### src/rtl/reg_file_pkg.sv
// Shared types and default sizing for the multi-port register file.
package reg_file_pkg;

    typedef enum logic {IDLE = 1'b0, SWEEP = 1'b1} clr_state_t;

    localparam int DEF_DATA_WIDTH     = 8;
    localparam int DEF_NUM_REGS       = 8;
    localparam int DEF_NUM_READ_PORTS = 2;

endpackage

### src/rtl/reg_file_clear_fsm.sv
// Sequential clear engine: walks ptr over every entry, one per cycle,
// while BUSY is high.
module reg_file_clear_fsm
    import reg_file_pkg::*;
#(
    parameter int NUM_REGS   = DEF_NUM_REGS,
    parameter int ADDR_WIDTH = $clog2(NUM_REGS)
) (
    input  logic                  CLK,
    input  logic                  RESET,
    input  logic                  clear,
    output logic                  busy,
    output logic                  clr_en,
    output logic [ADDR_WIDTH-1:0] clr_addr
);

    localparam logic [ADDR_WIDTH-1:0] LAST = ADDR_WIDTH'(NUM_REGS - 1);

    clr_state_t            state;
    logic [ADDR_WIDTH-1:0] ptr;

    // A clear request seen during SWEEP is dropped, not queued.
    always_ff @(posedge CLK) begin
        if (RESET) begin
            state <= IDLE;
            ptr   <= '0;
        end else begin
            case (state)
                IDLE: begin
                    if (clear) begin
                        state <= SWEEP;
                        ptr   <= '0;
                    end
                end
                SWEEP: begin
                    if (ptr == LAST) begin
                        state <= IDLE;
                        ptr   <= '0;
                    end else begin
                        ptr <= ptr + 1'b1;
                    end
                end
                default: state <= IDLE;
            endcase
        end
    end

    assign busy     = (state == SWEEP);
    assign clr_en   = busy;
    assign clr_addr = ptr;

endmodule

### src/rtl/reg_file_mp.sv
// Parametrised multi-port register file with clear sweep and write-reject flag.
// Optional write-to-read forwarding under REGFILE_BYPASS_EN.
module reg_file_mp
    import reg_file_pkg::*;
#(
    parameter int DATA_WIDTH     = DEF_DATA_WIDTH,
    parameter int NUM_REGS       = DEF_NUM_REGS,
    parameter int ADDR_WIDTH     = $clog2(NUM_REGS),
    parameter int NUM_READ_PORTS = DEF_NUM_READ_PORTS,
    parameter int ZERO_REG       = 0
) (
    input  logic                                 CLK,
    input  logic                                 RESET,
    input  logic [DATA_WIDTH-1:0]                IN,
    input  logic [ADDR_WIDTH-1:0]                INADDRESS,
    input  logic                                 WRITE,
    input  logic [NUM_READ_PORTS*ADDR_WIDTH-1:0] OUTADDRESS,
    output logic [NUM_READ_PORTS*DATA_WIDTH-1:0] OUT,
    input  logic                                 CLEAR,
    output logic                                 BUSY,
    output logic                                 WRITE_DROPPED
);

    localparam logic [ADDR_WIDTH:0] NREGS = (ADDR_WIDTH + 1)'(NUM_REGS);

    logic [DATA_WIDTH-1:0] store [NUM_REGS];
    logic                  clr_en;
    logic [ADDR_WIDTH-1:0] clr_addr;
    logic                  wr_ok;
    logic                  wr_rej;

    function automatic logic addr_ok(input logic [ADDR_WIDTH-1:0] a);
        return {1'b0, a} < NREGS;
    endfunction

    function automatic logic is_zero_reg(input logic [ADDR_WIDTH-1:0] a);
        return (ZERO_REG != 0) && (a == '0);
    endfunction

    reg_file_clear_fsm #(
        .NUM_REGS   (NUM_REGS),
        .ADDR_WIDTH (ADDR_WIDTH)
    ) u_clr (
        .CLK      (CLK),
        .RESET    (RESET),
        .clear    (CLEAR),
        .busy     (BUSY),
        .clr_en   (clr_en),
        .clr_addr (clr_addr)
    );

    // Writes to the hardwired zero register are neither stored nor flagged.
    assign wr_ok  = WRITE && !RESET && !BUSY && addr_ok(INADDRESS) && !is_zero_reg(INADDRESS);
    assign wr_rej = WRITE && (BUSY || !addr_ok(INADDRESS));

    always_ff @(posedge CLK) begin
        if (RESET) begin
            for (int i = 0; i < NUM_REGS; i++) store[i] <= '0;
            WRITE_DROPPED <= 1'b0;
        end else begin
            WRITE_DROPPED <= wr_rej;
            if (clr_en) store[clr_addr] <= '0;
            if (wr_ok)  store[INADDRESS] <= IN;
        end
    end

    for (genvar g = 0; g < NUM_READ_PORTS; g++) begin : g_rd
        logic [ADDR_WIDTH-1:0] ra;
        logic [DATA_WIDTH-1:0] rdata;

        assign ra = OUTADDRESS[g*ADDR_WIDTH +: ADDR_WIDTH];

        always_comb begin
            rdata = '0;
            if (addr_ok(ra) && !is_zero_reg(ra)) rdata = store[ra];
`ifdef REGFILE_BYPASS_EN
            if (wr_ok && (ra == INADDRESS)) rdata = IN;
`endif
        end

        assign OUT[g*DATA_WIDTH +: DATA_WIDTH] = rdata;
    end

endmodule

### config.mk
export PLATFORM = asap7
export DESIGN_NAME = reg_file_mp
export DESIGN_NICKNAME = d
export VERILOG_FILES = /design/src/rtl/reg_file_pkg.sv /design/src/rtl/reg_file_clear_fsm.sv /design/src/rtl/reg_file_mp.sv
export SDC_FILE = /design/constraint.sdc
export NUM_CORES = 1
export LEC_CHECK = 0
export ABC_AREA = 1
export BUFFER_PORTS_ARGS = -buffer_cell BUFx3_ASAP7_75t_R
export CAP_MARGIN = 20
export CELL_PAD_IN_SITES_DETAIL_PLACEMENT = 0
export CELL_PAD_IN_SITES_GLOBAL_PLACEMENT = 1
export CORE_MARGIN = 1
export CORE_UTILIZATION = 25
export CORNER = TC
export DETAILED_ROUTE_END_ITERATION = 6
export PLACE_DENSITY = 0.62
export SYNTH_ARGS = -nofsm -noshare
export SYNTH_HDL_FRONTEND = slang
export SYNTH_HIERARCHICAL = 1
export SYNTH_MINIMUM_KEEP_SIZE = 0
export SYNTH_SLANG_ARGS = --single-unit
export TNS_END_PERCENT = 100
### constraint.sdc
# times in ps, capacitances in fF
create_clock -name CLK -period 230 [get_ports CLK]
set_input_delay 11.5 -clock CLK [delete_from_list [all_inputs] [get_ports CLK]]
set_output_delay 11.5 -clock CLK [all_outputs]
set_load 1 [all_outputs]
### asap7_excerpts/config.mk
# Excerpt of asap7/config.mk
# A value set with ?= is a default, which the design's own settings replace.
export DONT_USE_CELLS          = *x1p*_ASAP7* *xp*_ASAP7*
export DONT_USE_CELLS          += SDF* ICG*
export PLACE_DENSITY ?= 0.60
export MIN_ROUTING_LAYER       ?= M2
export MIN_CLK_ROUTING_LAYER   ?= M4
export MAX_ROUTING_LAYER       ?= M7
### asap7_excerpts/tech.lef
# Excerpt of asap7/lef/asap7_tech_1x_201209.lef
LAYER M1
  TYPE ROUTING ;
  DIRECTION VERTICAL ;
  PITCH 0.036 ;
  WIDTH 0.018 ;
END M1
LAYER M2
  TYPE ROUTING ;
  DIRECTION HORIZONTAL ;
  WIDTH 0.018 ;
  PITCH 0.045 0.036 ;
END M2
LAYER M3
  TYPE ROUTING ;
  DIRECTION VERTICAL ;
  PITCH 0.036 ;
  WIDTH 0.018 ;
END M3
LAYER M4
  TYPE ROUTING ;
  DIRECTION HORIZONTAL ;
  PITCH 0.048 ;
  WIDTH 0.024 ;
END M4
LAYER M5
  TYPE ROUTING ;
  DIRECTION VERTICAL ;
  PITCH 0.048 ;
  WIDTH 0.024 ;
END M5
LAYER M6
  TYPE ROUTING ;
  DIRECTION HORIZONTAL ;
  PITCH 0.064 ;
  WIDTH 0.032 ;
END M6
LAYER M7
  TYPE ROUTING ;
  DIRECTION VERTICAL ;
  PITCH 0.064 ;
  WIDTH 0.032 ;
  TYPE ROUTING ;
  DIRECTION VERTICAL ;
END M7
# Excerpt of asap7/lef/asap7sc7p5t_28_R_1x_220121a.lef
SITE asap7sc7p5t
  CLASS CORE ;
  SIZE 0.054 BY 0.270 ;
END asap7sc7p5t
### asap7_excerpts/setRC.tcl
# Excerpt of asap7/setRC.tcl
# Resistance in kohm and capacitance in fF, per um of wire. Final timing uses extracted values instead.
set_layer_rc -layer M2 -resistance 4.62311E-02 -capacitance 1.84542E-01
set_layer_rc -layer M3 -resistance 3.63251E-02 -capacitance 1.53955E-01
set_layer_rc -layer M4 -resistance 2.03083E-02 -capacitance 1.89434E-01
set_layer_rc -layer M5 -resistance 1.93005E-02 -capacitance 1.71593E-01
set_layer_rc -layer M6 -resistance 1.18619E-02 -capacitance 1.76146E-01
set_layer_rc -layer M7 -resistance 1.25311E-02 -capacitance 1.47030E-01
set_wire_rc -signal -resistance 3.23151E-02 -capacitance 1.73323E-01
set_wire_rc -clock -resistance 5.13971E-02 -capacitance 1.44549E-01
### asap7_excerpts/cells.lib
/* Excerpt of the cell library that the flow read, with its values unchanged. Cells: for some kinds
   of gate, the type with the most instances after synthesis (run 1). Some cells of the worst setup
   path after layout (run 1) are included. Delay tables are given for some arcs of that path, cut to
   the rows and columns near its slews and loads. Of an arc's conditions, only those that set its
   delay on the path are kept. All files have the units and conditions of the first. Everything else
   is left out. */
/* asap7/lib/NLDM/asap7sc7p5t_AO_RVT_TT_nldm_211120.lib.gz */
library (asap7sc7p5t_AO_RVT_TT_nldm_211120) {
  delay_model : table_lookup;
  capacitive_load_unit (1,ff);
  leakage_power_unit : "1pW";
  time_unit : "1ps";
  voltage_unit : "1V";
  nom_temperature : 25;
  nom_voltage : 0.7;
  operating_conditions (PVT_0P7V_25C) {
    process : 1;
    temperature : 25;
    voltage : 0.7;
  }
  lu_table_template (delay_template_7x7_x1) {
    variable_1 : input_net_transition;
    variable_2 : total_output_net_capacitance;
  }
  cell (AOI211x1_ASAP7_75t_R) {
    area : 0.17496;
    pin (Y) {
      direction : output;
      function : "(!A1 * !B * !C) + (!A2 * !B * !C)";
      timing () {
        related_pin : "B";
        timing_sense : negative_unate;
        timing_type : combinational;
        when : "(!A1 * A2 * !C)";
        cell_rise (delay_template_7x7_x1) {
          index_1 ("5, 10, 20");
          index_2 ("0.72, 1.44, 2.88");
          values ( \
            "12.9564, 17.1978, 25.5818", \
            "14.2052, 18.4741, 26.8964", \
            "16.6929, 21.0094, 29.4314" \
          );
        }
      }
    }
    pin (A1) {
      direction : input;
      capacitance : 0.821352;
      rise_capacitance : 0.813361;
      fall_capacitance : 0.821352;
    }
    pin (A2) {
      direction : input;
      capacitance : 0.905058;
      rise_capacitance : 0.889274;
      fall_capacitance : 0.905058;
    }
    pin (B) {
      direction : input;
      capacitance : 0.880672;
      rise_capacitance : 0.866963;
      fall_capacitance : 0.880672;
    }
    pin (C) {
      direction : input;
      capacitance : 0.96419;
      rise_capacitance : 0.96419;
      fall_capacitance : 0.96351;
    }
  }
}
/* asap7/lib/NLDM/asap7sc7p5t_INVBUF_RVT_TT_nldm_220122.lib.gz */
library (asap7sc7p5t_INVBUF_RVT_TT_nldm_211120) {
  lu_table_template (delay_template_7x7_x1) {
    variable_1 : input_net_transition;
    variable_2 : total_output_net_capacitance;
  }
  cell (BUFx3_ASAP7_75t_R) {
    area : 0.08748;
    pin (Y) {
      direction : output;
      function : "A";
      timing () {
        related_pin : "A";
        timing_sense : positive_unate;
        timing_type : combinational;
        cell_rise (delay_template_7x7_x1) {
          index_1 ("20, 40");
          index_2 ("1.44, 2.88, 5.76");
          values ( \
            "20.3993, 22.7706, 26.961", \
            "25.6271, 28.069, 32.3295" \
          );
        }
      }
    }
    pin (A) {
      direction : input;
      capacitance : 0.62959;
      rise_capacitance : 0.62959;
      fall_capacitance : 0.629566;
    }
  }
}
/* asap7/lib/NLDM/asap7sc7p5t_OA_RVT_TT_nldm_211120.lib.gz */
library (asap7sc7p5t_OA_RVT_TT_nldm_211120) {
  lu_table_template (delay_template_7x7_x1) {
    variable_1 : input_net_transition;
    variable_2 : total_output_net_capacitance;
  }
  cell (OAI21x1_ASAP7_75t_R) {
    area : 0.11664;
    leakage_power () {
      value : 140.085;
    }
    pin (Y) {
      direction : output;
      function : "(!A1 * !A2) + (!B)";
      timing () {
        related_pin : "A1";
        timing_sense : negative_unate;
        timing_type : combinational;
        cell_fall (delay_template_7x7_x1) {
          index_1 ("10, 20, 40");
          index_2 ("0.72, 1.44");
          values ( \
            "8.78214, 10.9496", \
            "10.4612, 12.9974", \
            "12.9795, 16.0822" \
          );
        }
      }
    }
    pin (A1) {
      direction : input;
      capacitance : 1.1124;
      rise_capacitance : 1.1124;
      fall_capacitance : 1.09705;
    }
    pin (A2) {
      direction : input;
      capacitance : 0.952497;
      rise_capacitance : 0.952497;
      fall_capacitance : 0.952422;
    }
    pin (B) {
      direction : input;
      capacitance : 1.25069;
      rise_capacitance : 1.24855;
      fall_capacitance : 1.25069;
    }
  }
}
/* asap7/lib/NLDM/asap7sc7p5t_SEQ_RVT_TT_nldm_220123.lib */
library (asap7sc7p5t_SEQ_RVT_TT_nldm_220123) {
  lu_table_template (delay_template_7x7) {
    variable_1 : input_net_transition;
    variable_2 : total_output_net_capacitance;
  }
  cell (DFFHQNx1_ASAP7_75t_R) {
    area : 0.2916;
    leakage_power () {
      value : 229.737;
    }
    pin (QN) {
      direction : output;
      function : "IQN";
      timing () {
        related_pin : "CLK";
        timing_sense : non_unate;
        timing_type : rising_edge;
        cell_fall (delay_template_7x7) {
          index_1 ("20, 40");
          index_2 ("0.72, 1.44, 2.88");
          values ( \
            "50.4067, 55.6394, 63.9543", \
            "56.0443, 61.2689, 69.5821" \
          );
        }
      }
    }
    pin (CLK) {
      direction : input;
      capacitance : 0.474736;
      rise_capacitance : 0.474467;
      fall_capacitance : 0.474736;
    }
    pin (D) {
      direction : input;
      capacitance : 0.558822;
      rise_capacitance : 0.558822;
      fall_capacitance : 0.555706;
    }
    ff (IQN,IQNN) {
      clocked_on : "CLK";
      next_state : "!D";
    }
  }
}
/* asap7/lib/NLDM/asap7sc7p5t_SIMPLE_RVT_TT_nldm_211120.lib.gz */
library (asap7sc7p5t_SIMPLE_RVT_TT_nldm_211120) {
  lu_table_template (delay_template_7x7_x1) {
    variable_1 : input_net_transition;
    variable_2 : total_output_net_capacitance;
  }
  cell (AND2x2_ASAP7_75t_R) {
    area : 0.08748;
    pin (Y) {
      direction : output;
      function : "(A * B)";
      timing () {
        related_pin : "B";
        timing_sense : positive_unate;
        timing_type : combinational;
        cell_fall (delay_template_7x7_x1) {
          index_1 ("10, 20, 40");
          index_2 ("1.44, 2.88");
          values ( \
            "20.6979, 23.8095", \
            "24.3725, 27.4639", \
            "30.8326, 34.0313" \
          );
        }
      }
    }
    pin (A) {
      direction : input;
      capacitance : 0.483326;
      rise_capacitance : 0.483326;
      fall_capacitance : 0.470103;
    }
    pin (B) {
      direction : input;
      capacitance : 0.526322;
      rise_capacitance : 0.526025;
      fall_capacitance : 0.526322;
    }
  }
  cell (NAND2x1_ASAP7_75t_R) {
    area : 0.08748;
    leakage_power () {
      value : 91.2355;
    }
    pin (Y) {
      direction : output;
      function : "(!A) + (!B)";
      timing () {
        related_pin : "A";
        timing_sense : negative_unate;
        timing_type : combinational;
        cell_rise (delay_template_7x7_x1) {
          index_1 ("10, 20");
          index_2 ("0.72, 1.44");
          values ( \
            "12.0925, 15.154", \
            "15.7507, 18.7545" \
          );
        }
      }
    }
    pin (A) {
      direction : input;
      capacitance : 0.990183;
      rise_capacitance : 0.990183;
      fall_capacitance : 0.953971;
    }
    pin (B) {
      direction : input;
      capacitance : 0.990331;
      rise_capacitance : 0.988843;
      fall_capacitance : 0.990331;
    }
  }
}
# Word level (Yosys, flattened, before mapping)
# Memory sizes are Yosys's and may differ from the RTL's.
# Cells that the tools add are included.
[classes]
addsub = 1
eq_ne = 2
mux = 20
bitwise_logic = 1
n_reduce_logical = 7
[op_table]
columns = ["operator", "n"]
rows = [
  ["8-bit 2-to-1 mux", 2],
  ["8-bit OR reduction", 2],
  ["1-bit 2-to-1 mux", 12],
  ["3-bit 2-to-1 mux", 4],
  ["3-bit case mux with 2 select lines", 1],
  ["3-bit by 1-bit adder with 3-bit output, second input constant", 1],
  ["3-bit == test, second input constant", 1],
  ["1-bit logical AND", 3],
  ["1-bit zero test", 2],
  ["2-bit != test, second input constant", 1],
  ["1-bit case mux with 2 select lines", 1],
  ["1-bit inverter", 1],
]
[word_totals]
register_bits = 5
mem_bits_rw = 64
in_bits = 21
output_inout_bits = 18
wordCells = 35
memories = 1
[mem_list]
columns = ["name", "words", "width", "rd", "rd_clocked_by_memory_dff", "write_ports", "line", "rtl"]
rows = [
  ["store", 8, 8, 2, 0, 8, "reg_file_mp.sv:26", "logic [DATA_WIDTH-1:0] store [NUM_REGS];"],
]

# Longest topological paths before layout
# Gate-level depths: netlist (run 1).
[depth]
ltp_word = 8
ltp_mapped = 8
mapped_depth_nobuf = 6

# By module
# The synthesis (run 1) kept the hierarchy.
[by_module_without_submodules]
columns = ["mod", "instances", "cells_each", "area_per_inst_um2", "seq_area_each_um2"]
rows = [
  ["reg_file_mp", 1, 465, 63.321, 18.954],
  ["reg_file_clear_fsm", 1, 27, 3.791, 1.166],
]

# Worst setup path after synthesis (run 1)
# No wires, ideal clock.
[synth_path]
path_kind = "flip-flop to flip-flop"
start = "reg u_clr.state, in the netlist u_clr/busy"
end = "mem store[0][0] (netlist name)"
setup_time_ps = 21.5
arrival_ps = 211.1
required_time_ps = 208.5
slack_ps = -2.6
path_stages_with_launch = 9
path_buffers = 2
synth_period_minus_slack_ps = 232.6
cell_sequence = "DFFHQNx1 -> BUFx12f -> INVx8 -> BUFx2 -> INVx1 -> NOR3x1 -> AOI21x1 -> NAND2x2 -> OAI21x1"
[synth_lines]
columns = ["item", "line", "rtl"]
rows = [
  ["from (decl)", "reg_file_clear_fsm.sv:19", "clr_state_t state;"],
  ["from (signal assigned)", "reg_file_clear_fsm.sv:25", "state <= IDLE;"],
  ["from (signal assigned)", "reg_file_clear_fsm.sv:31", "state <= SWEEP;"],
  ["from (signal assigned)", "reg_file_clear_fsm.sv:37", "state <= IDLE;"],
  ["to (decl)", "reg_file_mp.sv:26", ""],
]

# The excerpt's cells in the synthesized netlist (run 1)
[synth_cells_by_type]
columns = ["cell_type", "n", "area_um2"]
rows = [
  ["OAI21x1", 99, 11.547],
  ["NAND2x1", 83, 7.261],
  ["DFFHQNx1", 69, 20.120],
  ["AND2x2", 52, 4.549],
  ["AOI211x1", 48, 8.398],
  ["BUFx3", 4, 0.350],
  ["other types (21)", 137, 14.886],
  ["all cells", 492, 67.112],
]

# Cell delays on the worst setup path of the routed design (run 1)
# With extracted wires. A load is pins plus wire; the timer also models wire resistance, so a delay can differ from the table's value at that load.
[layout_path_start]
path_kind = "flip-flop to output port"
launch_clk_at_ps = 64.1
[layout_arcs]
columns = ["cell_type", "pins", "edges", "input_wire_delay_ps", "input_transition_ps", "load_fF", "arc_delay_ps", "out_arrival_ps"]
rows = [
  ["DFFHQNx1", "CLK to QN", "rise to fall", 0.0, 24.7, 2.54, 63.2, 127.3],
  ["AND2x2", "B to Y", "fall to fall", 0.2, 33.2, 1.25, 28.2, 155.7],
  ["AOI211x1", "B to Y", "fall to rise", 0.1, 9.8, 1.29, 17.5, 173.3],
  ["OAI21x1", "A1 to Y", "rise to fall", 0.1, 35.6, 1.06, 13.8, 187.2],
  ["NAND2x1", "A to Y", "fall to rise", 0.1, 19.6, 1.36, 18.2, 205.6],
  ["BUFx3", "A to Y", "rise to rise", 0.2, 21.5, 1.38, 20.7, 226.4],
]
[layout_path_end]
arrival_ps = 226.5
required_time_ps = 218.5
slack_ps = -8.0

==> flow_summary_export.csv, run 1 <==
group,metric,value,unit
logic_synthesis,synth-seq-area-share,29.98,%
critical_path,crit_required,219,ps
timing,slew_violations,0,
clocking,clkSinkCount,69,
finish,stdcell_area,81.36,um^2
outcome,violations,"setup timing",
timing,max_freq,4201,MHz
routing,drt-pass1-iter-count,4,
finish,syn_to_final_growth,21.22,%
critical_path,path_class,"flip-flop to output pin",
logic_synthesis,synth_comb_area_leader,"compound AO/OA/AOI/OAI gates",
timing,fin_worst_skew,3.779,ps
floorplanning,core_area,264.2,um^2
clocking,clk_latency,64,ps
pwr,power_density,10540,mW/mm^2
critical_path,crit_fanout,3,
timing,relSlewSlack,60.80,%
clocking,cts_tree,"done",
clocking,root_buffer,"BUFx4",
routing,drt_iter0_drc,36,
placement,place_congestion,0.5616,
floorplanning,start_util,25.40,%
placement,place_ws,-1.193,ps
logic_synthesis,syn_area_per_cell,0.1364,um^2
pwr,peakVddDrop,3154,uV
routing,drt-m2-wl,715,um
placement,port_buffers,38,
floorplanning,ioPinCount,39,
job,maxCapViolCount,0,
placement,dp_hpwl,1.185,mm
critical_path,worst_setup_path_start_kind,"flip-flop",
timing,rsz0062_at_grt,"yes",
timing,setup_violations,44,
finish,mostFrequentLayoutCells,"104 x BUFx3, 99 x OAI21x1, 83 x NAND2x1",
logic_synthesis,synth_top_area_share,29.98,%
outcome,status,"finished with violations",
logic_synthesis,synth_compound_area_share,36.65,%
worst_hold_path,holdCritPathClass,"input pin to flip-flop",
logic_synthesis,synthAdderAreaFrac,0,%
finish,final_core_util,30.79,%
finish,nets,622,
logic_synthesis,postSynth.asyncResetShare,0,%
global_route,grt_pass1_wl,2.469,mm
finish,num_antenna_cells,0,
routing,drc,0,
routing,vias_per_cell,6.552,
routing,dr_wl_m4,88,um
clocking,cts_buffers,9,
floorplanning,die_h,18.38,um
timing,worst_slack,-8.036,ps
logic_synthesis,synth_area,67.11,um^2
timing,worst_pin_slew,125.4,ps
clocking,cts.path.max_buffers,2,
logic_synthesis,ys_types,27,
pwr,power,0.0008573,W
global_route,grt.overflow.total,0,
logic_synthesis,synth-seq-cells,69,
routing,ant_nets,0,
clocking,clkTransAtPathRegs,25,ps
global_route,grt_max_degree,33,
logic_synthesis,yosys.area.top_type,"DFFHQNx1",
timing,hold_ws,6.099,ps
critical_path,worstSetupEndpointType,"output pin",
finish,drive_gt1_share,38.61,%
logic_synthesis,synthXorXnorAreaFrac,0,%
logic_synthesis,syn_inst,492,
floorplanning,rows,60,
routing,routed_wl,1.601,mm
routing,avgRoutedWirePerCell,2.205,um
routing,via_count,4757,
timing,post-route-period-util,103.5,%
logic_synthesis,yosys_warnings,33,
critical_path,rrSetupSlack,-4,ps
logic_synthesis,ys.flop_type,"DFFHQNx1",
clocking,h-tree-depth,3,
pwr,p_leak,72.73,nW
timing,period_needed,238.0,ps
logic_synthesis,synth-simple-area-share,26.81,%
routing,wl_m3,780,um
floorplanning,die_w,18.38,um
global_route,grt_usage,5.808,%
logic_synthesis,synth_area_leaders,"DFFHQNx1 30%, OAI21x1 17%, AOI211x1 13%, NAND2x1 11%, AND2x2 6.8%",
finish,mostFrequentLayoutCell,"BUFx3",
global_route,first_global_vias,4499,
timing,hold_viol_final,0,
logic_synthesis,synth.net_count,513,
placement,placed_area,72.33,um^2
critical_path,crit_arrival,227,ps
floorplanning,die-area,338.0,um^2
## cell families after synthesis
kind of cell	after synthesis
simple gates	175
compound gates	191
flops	69
buf+inv	57
## metal layers
metal	track usage (%)	up-vias	part of all wire (%)
M4	1.763	20	5.5
M2	14.15	2668	45
M1	-	1890	-
M3	11.52	179	49
M5	0.7567	0	1.0
M7	0	-	0
M6	0	0	0
## stage by stage
stage               setup TNS, ps  cells
detailed placement         -1.953    631
finish                     -136.4    726
floorplan                       0    492
global placement                0    631
global route               -822.5    726
CTS                        -268.7    720
## cell type report
class | instances | area (um^2)
Inverter | 24 | 1.341
Multi-Input combinational cell | 366 | 42.85
Tap cell | 120 | 3.499
Fill cell | 1175 | 182.8
Clock inverter | 4 | 0.4082
Sequential cell | 69 | 20.14
Clock buffer | 12 | 1.764
Timing Repair Buffer | 131 | 11.36
## flip-flops by register name, summed over array words and instances, names as in the netlist
name            count
WRITE_DROPPED       1
u_clr/busy          1
store              64
u_clr/clr_addr      3
## synthesized netlist by cell type (3+ instances only)
cell,instances
AND2x2,52
AO21x1,16
AOI211x1,48
AOI21x1,27
BUFx2,23
BUFx3,4
DFFHQNx1,69
INVx1,17
INVx3,4
NAND2x1,83
NAND2x2,8
NAND3x1,8
NOR2x1,5
NOR2x2,10
NOR3x1,3
OAI21x1,99
## power breakdown
part	internal [W]	switching, W	total (W)
clock	0.000160	0.000146	0.000306
combinational	0.0000731	0.000109	0.000182
sequential	0.000363	0.00000623	0.000369
total	0.000596	0.000261	0.000857
## worst max-delay path, stage by stage, from the launching register on
cell,delay [ps]
DFFHQNx1,63
AND2x2,28
AOI211x1,18
OAI21x1,14
NAND2x1,18
BUFx3,21
## timing repair
item	4_1_cts	5_1_grt
setup endpoints to repair	67	80
endpoints found under the hold margin	69	0
setup buffers	50	6
cloned	0	0
resized for setup	0	3
pin swaps	23	5
hold buffers	23	0
## path summary, 6_finish.rpt
kind,from,endpoint,depth (start not counted)
worst min register to register,store[6][4],store[6][4],1
worst max-delay path,store[6][6],OUT[14],5
worst max register to register,u_clr/busy,store[5][1],6
worst min-delay path,CLEAR,u_clr/clr_addr[0],5
(Power assumes the default switching activity.)
==> run 2, diff against run 1 <==
- ABC_AREA: 1 -> default
- PLACE_DENSITY: 0.62 -> 0.51
- SYNTH_HIERARCHICAL: 1 -> default
- SYNTH_MINIMUM_KEEP_SIZE: 0 -> default
==> run 2 against run 1 <==
Flip-flop and latch count unchanged. First-iteration DRC count rose by 130%. Power fell by 9.3%. Synthesized cell count is 18% higher. Routed wire length grew 21%. Final area up 0.13%. The flow still finishes with violations (setup timing). Highest routed layer unchanged. Die area down 0.77%. Count of clock-buffer cells in the layout down 2. Synthesized area shrank 0.87%. Maximum frequency is 11% lower. Hold slack got worse by 5.6 ps. Largest cell class unchanged.
==> flow_summary_export.csv, run 2 <==
group,metric,value,unit
routing,routed_wl,1.931,mm
global_route,grt_usage,6.693,%
logic_synthesis,syn_inst,581,
finish,nFillCells,1299,
outcome,status,"finished with violations",
placement,place_congestion,0.5566,
critical_path,reg2reg_from,"u_clr.busy",
logic_synthesis,synth.net_count,602,
finish,mostFrequentLayoutCells,"91 x AO21x1, 86 x BUFx3, 83 x NOR2x1, 83 x OA211x2, 69 x DFFHQNx1",
timing,worst_slack,-36.31,ps
critical_path,timing.critical_path.from,"store[7][3]",
logic_synthesis,yosys_warnings,1,
critical_path,path_class,"flip-flop to output pin",
placement,dp_hpwl,1.380,mm
floorplanning,die-area,335.4,um^2
floorplanning,die_h,18.31,um
pwr,peakVddDrop,2959,uV
timing,worst_pin_slew,139.8,ps
finish,largest_register_ffs,64,
logic_synthesis,synth-seq-cells,69,
logic_synthesis,yosysMostFrequentCell,"AO21x1",
global_route,first_global_vias,4982,
finish,syn_to_final_growth,22.44,%
critical_path,crit_arrival,255,ps
critical_path,cp_slowest_cell,"DFFHQNx1",
routing,drt-pass1-iter-count,4,
worst_hold_path,hp-start,"RESET",
global_route,grt_max_degree,33,
pwr,p_int,0.0005452,W
finish,nets,708,
clocking,root_buffer,"BUFx4",
routing,drc,0,
critical_path,worstSetupEndpointType,"output pin",
critical_path,crit_required,219,ps
finish,mostFrequentLayoutCell,"AO21x1",
finish,seq_area,20.12,um^2
timing,max_freq,3755,MHz
logic_synthesis,synth_top_area_share,30.24,%
routing,vias_per_cell,7.011,
finish,regMostFlops,"store",
placement,port_buffers,38,
critical_path,rrSetupSlack,-22,ps
routing,via_count,5686,
critical_path,cp_top_family,"flip-flops",
finish,stdcell_area,81.46,um^2
logic_synthesis,synth-seq-area-share,30.24,%
pwr,share_comb_of_total_power,22.9,%
pwr,switching_share,29.87,%
routing,ant_nets,0,
pwr,p_leak,83.18,nW
outcome,violations,"setup timing",
timing,setup_violations,80,
logic_synthesis,syn_area_per_cell,0.1145,um^2
timing,relSlewSlack,56.32,%
pwr,power_density,9545,mW/mm^2
global_route,grt_pass1_wl,2.827,mm
critical_path,path_buf_inv,1,
clocking,cts_buffers,9,
critical_path,crit_chain,"NAND2x1 -> OA211x2 -> OR3x1 -> OA21x2 -> BUFx3",
critical_path,worst_setup_path_start_kind,"flip-flop",
finish,drive_gt1_share,40.38,%
finish,num_antenna_cells,0,
placement,placed_area,73.25,um^2
finish,final_core_util,30.94,%
routing,drt_iter0_drc,84,
timing,period_needed,266.3,ps
clocking,cts_tree,"done",
timing,hold_viol_final,0,
clocking,clkTransAtPathRegs,25,ps
clocking,clkSinkCount,69,
finish,multi_input_area,40.42,um^2
critical_path,crit_fanout,3,
logic_synthesis,synth_area_leaders,"DFFHQNx1 30%, OA211x2 15%, AO21x1 12%, NOR2x1 11%, NAND2x1 7.0%",
clocking,h-tree-depth,3,
clocking,clk_latency,65,ps
pwr,pwr-share-clk,30.3,%
floorplanning,rows,60,
pwr,p_seq_share,46.8,%
worst_hold_path,holdCritPathClass,"input pin to flip-flop",
logic_synthesis,synth_common_cells,"91 x AO21x1, 84 x NOR2x1, 83 x OA211x2, 69 x DFFHQNx1, 53 x NAND2x1",
job,maxCapViolCount,0,
timing,fin_worst_skew,3.977,ps
logic_synthesis,synth_area,66.53,um^2
floorplanning,ioPinCount,39,
floorplanning,start_util,25.27,%
global_route,grt.overflow.total,0,
routing,avgRoutedWirePerCell,2.381,um
logic_synthesis,postSynth.asyncResetShare,0,%
floorplanning,die_w,18.31,um
timing,hold_ws,0.4832,ps
critical_path,max_stage_delay,68,ps
timing,slew_violations,0,
logic_synthesis,yosys.area.top_type,"DFFHQNx1",
timing,post-route-period-util,115.8,%
floorplanning,core_area,263.3,um^2
logic_synthesis,ys_types,22,
clocking,cts.path.max_buffers,2,
pwr,power.switching,0.0002322,W
timing,rsz0062_at_grt,"yes",
logic_synthesis,ys.flop_type,"DFFHQNx1",
==> run 2: power groups by stage <==
stage	clock, W	combinational (W)	sequential (W)
2_1_floorplan	0	0.000113	0.000378
4_1_cts	0.000238	0.000174	0.000364
3_3_place_gp	0	0.000153	0.000379
6_report	0.000236	0.000178	0.000364
3_5_place_dp	0	0.000154	0.000379
5_1_grt	0.000250	0.000186	0.000364
==> run 2: kinds of logic (layout without fill, tap and decap cells) <==
logic type	Yosys count	after routing	share of synthesized area, %
buffers and inverters	94	204	9.204
AND/OR/NAND/NOR	207	207	28.12
flip-flops	69	69	30.24
AO/OA/AOI/OAI	211	211	32.43
==> run 2: final cells by class <==
type	instances	share of cell area [%]
clock buffers	10	1.378
clock inverters	5	0.5191
inverters	45	2.470
multi-input cells	418	49.62
flip-flops and latches	69	24.70
well taps	120	4.296
repair buffers	144	17.02
==> run 2: path summary, 6_finish.rpt <==
check,endpoint,cells past startpoint
worst max-delay path,OUT[11],5
worst min-delay path,u_clr.clr_addr[0],4
worst max register to register,store[5][1],7
worst min register to register,store[4][5],2
==> run 2: through the flow <==
stage          worst slack [ps]  cells  setup TNS (ps)  total power [W]
6_report                 -36.31    811           -1527        0.0007775
5_1_grt                  -43.90    811           -2096        0.0007994
4_1_cts                  -37.55    797           -1216        0.0007747
3_5_place_dp             -5.246    726          -107.0        0.0005325
3_3_place_gp             -4.181    726          -69.34        0.0005313
2_1_floorplan            -2.322    581          -26.81        0.0004914
==> run 2: timing repair <==
| action | in CTS | in global routing |
|---|---|---|
| gates cloned | 6 | 3 |
| hold endpoints to repair | 37 | 2 |
| setup buffers | 23 | 9 |
| gates resized for setup | 24 | 9 |
| hold buffers | 27 | 2 |
| setup endpoints to repair | 72 | 80 |
| pin swaps | 79 | 31 |
==> run 2: per-layer routing <==
| layer | vias up | wire [um] | GRT usage, % | part of all wire (%) |
|---|---|---|---|---|
| M4 | 26 | 124 | 1.723 | 6.4 |
| M3 | 275 | 882 | 12.46 | 46 |
| M5 | 0 | 29 | 1.377 | 1.5 |
| M7 | - | 0 | 0 | 0 |
| M2 | 3125 | 894 | 17.16 | 46 |
| M6 | 0 | 0 | 0 | 0 |
| M1 | 2260 | - | - | - |
==> run 2: worst register-to-register path, stage by stage (launching register included) <==
cell and delay [ps]:
DFFHQNx1 61, BUFx6f 27, BUFx6f 18, NOR2x2 9
OA21x2 41, BUFx6f 30, OAI21x1 30, AO21x1 31
==> run 3, diff against run 2 <==
- RECOVER_POWER: default -> 25
==> run 3 against run 2 <==
The run still ends with setup timing unresolved. Non-clock buffer count is the same. Routed wire length is the same. Core utilization is essentially flat. First-iteration DRC count is the same. Maximum frequency is the same. Register-to-register slack is essentially flat. Critical endpoint unchanged. Flip-flop and latch count is the same.
==> flow_summary_export.csv, run 3 (synthesized netlist as in run 2, its figures left out) <==
group,metric,value,unit
critical_path,max_stage_delay,68,ps
worst_hold_path,hp-start,"RESET",
timing,setup_violations,80,
routing,ant_nets,0,
timing,worst_pin_slew,139.8,ps
worst_hold_path,holdCritPathClass,"input pin to flip-flop",
critical_path,crit_chain,"NAND2x1 -> OA211x2 -> OR3x1 -> OA21x2 -> BUFx3",
routing,drt_iter0_drc,84,
routing,dr_wl_m4,124,um
placement,placed_area,73.25,um^2
outcome,violations,"setup timing",
routing,vias_per_cell,7.011,
clocking,cts.path.max_buffers,2,
critical_path,crit_fanout,3,
routing,wl_m3,882,um
routing,drt-m2-wl,894,um
critical_path,crit_required,219,ps
pwr,power_density,9546,mW/mm^2
critical_path,path_buf_inv,1,
routing,via_count,5686,
clocking,cts_buffers,9,
finish,num_antenna_cells,0,
worst_hold_path,whs_path_depth,4,
finish,regMostFlops,"store",
outcome,status,"finished with violations",
timing,post-route-period-util,115.8,%
critical_path,cp_slowest_cell,"DFFHQNx1",
clocking,cts_tree,"done",
critical_path,cp_top_family,"flip-flops",
finish,largest_register_ffs,64,
timing,slew_violations,0,
clocking,root_buffer,"BUFx4",
placement,port_buffers,38,
pwr,peakVddDrop,2959,uV
finish,stdcell_area,81.44,um^2
global_route,first_global_vias,4982,
routing,routed_wl,1.931,mm
critical_path,reg2reg_to,"store[5][1]",
clocking,clkTransAtPathRegs,25,ps
routing,drt-pass1-iter-count,4,
pwr,p_leak,83.13,nW
clocking,clkSinkCount,69,
timing,fin_worst_skew,3.977,ps
routing,drc,0,
global_route,grt.overflow.total,0,
finish,nets,708,
timing,hold_viol_final,0,
timing,rsz0062_at_grt,"yes",
timing,relSlewSlack,56.32,%
placement,dp_hpwl,1.380,mm
floorplanning,core_area,263.3,um^2
critical_path,r2r_cells,7,
placement,place_inst,726,
timing,period_needed,266.3,ps
floorplanning,die-area,335.4,um^2
critical_path,path_class,"flip-flop to output pin",
finish,syn_to_final_growth,22.42,%
global_route,grt_pass1_wl,2.827,mm
critical_path,reg2reg_from,"u_clr.busy",
global_route,grt_usage,6.693,%
critical_path,worst_setup_path_start_kind,"flip-flop",
floorplanning,rows,60,
finish,drive_gt1_share,40.38,%
timing,max_freq,3755,MHz
critical_path,crit_arrival,255,ps
finish,mostFrequentLayoutCell,"AO21x1",
clocking,h-tree-depth,3,
floorplanning,die_w,18.31,um
finish,mostFrequentLayoutCells,"91 x AO21x1, 85 x BUFx3, 83 x NOR2x1, 83 x OA211x2, 69 x DFFHQNx1",
finish,stdcell_count,811,
worst_hold_path,hold_path_end,"u_clr.clr_addr[0]",
placement,place_congestion,0.5566,
floorplanning,start_util,25.27,%
clocking,clk_latency,65,ps
floorplanning,die_h,18.31,um
finish,final_core_util,30.93,%
critical_path,rrSetupSlack,-22,ps
floorplanning,ioPinCount,39,
routing,avgRoutedWirePerCell,2.381,um
critical_path,worstSetupEndpointType,"output pin",
global_route,grt_max_degree,33,
timing,worst_slack,-36.31,ps
job,maxCapViolCount,0,
==> run 3: tightest hold or removal path, cell delays in order <==
cell and delay [ps]:
BUFx2 13, BUFx3 22, BUFx2 24, NOR2x1 11
==> run 3: worst max-delay path by stage <==
| stage | startpoint | end | slack (ps) | cells past startpoint |
|---|---|---|---|---|
| 5_1_grt | store[7][7] | OUT[15] | -44 | 5 |
| 2_1_floorplan | u_clr.busy | store[0][3] | -2 | 7 |
| 6_report | store[7][3] | OUT[11] | -36 | 5 |
| 3_5_place_dp | u_clr.busy | store[3][6] | -5 | 6 |
| 4_1_cts | store[7][7] | OUT[15] | -38 | 5 |
| 3_3_place_gp | u_clr.busy | store[3][6] | -4 | 6 |
==> run 3: per-stage QoR <==
step	worst slack, ps	hold slack, ps	total power (W)	setup TNS [ps]
after floorplan	-2.322	14.07	0.0004914	-26.81
after global placement	-4.181	36.91	0.0005313	-69.34
after detailed placement	-5.246	36.13	0.0005325	-107.0
after CTS	-37.55	0.06873	0.0007747	-1216
after global routing	-43.90	0.2533	0.0007993	-2096
final	-36.31	0.4832	0.0007775	-1527
==> run 3: cell type report <==
class                   count  area [um^2]
well taps                 120        3.499
flip-flops and latches     69        20.12
clock buffers              10        1.123
inverters                  45        2.012
fillers                  1300        181.9
multi-input cells         418        40.42
repair buffers            144        13.85
clock inverters             5       0.4228
==> run 3: timing repair <==
action                                 CTS  global route
hold buffers                            27             2
gates cloned                             6             3
endpoints found under the hold margin   37             2
setup buffers                           23             9
resized for setup                       24             9
setup endpoints to repair               72            80
pin swaps                               79            31
==> run 3: where the power goes <==
group	switching, W	leakage (nW)	internal, W
Clock	0.000137	1.87	0.0000991
Combinational	0.0000913	66.1	0.0000869
Sequential	0.00000437	15.1	0.000359
==> run 3: layer usage <==
layer | track usage, % | share of wire, %
M2 | 17.16 | 46
M3 | 12.46 | 46
M4 | 1.723 | 6.4
M5 | 1.377 | 1.5
M6 | 0 | 0
M7 | 0 | 0
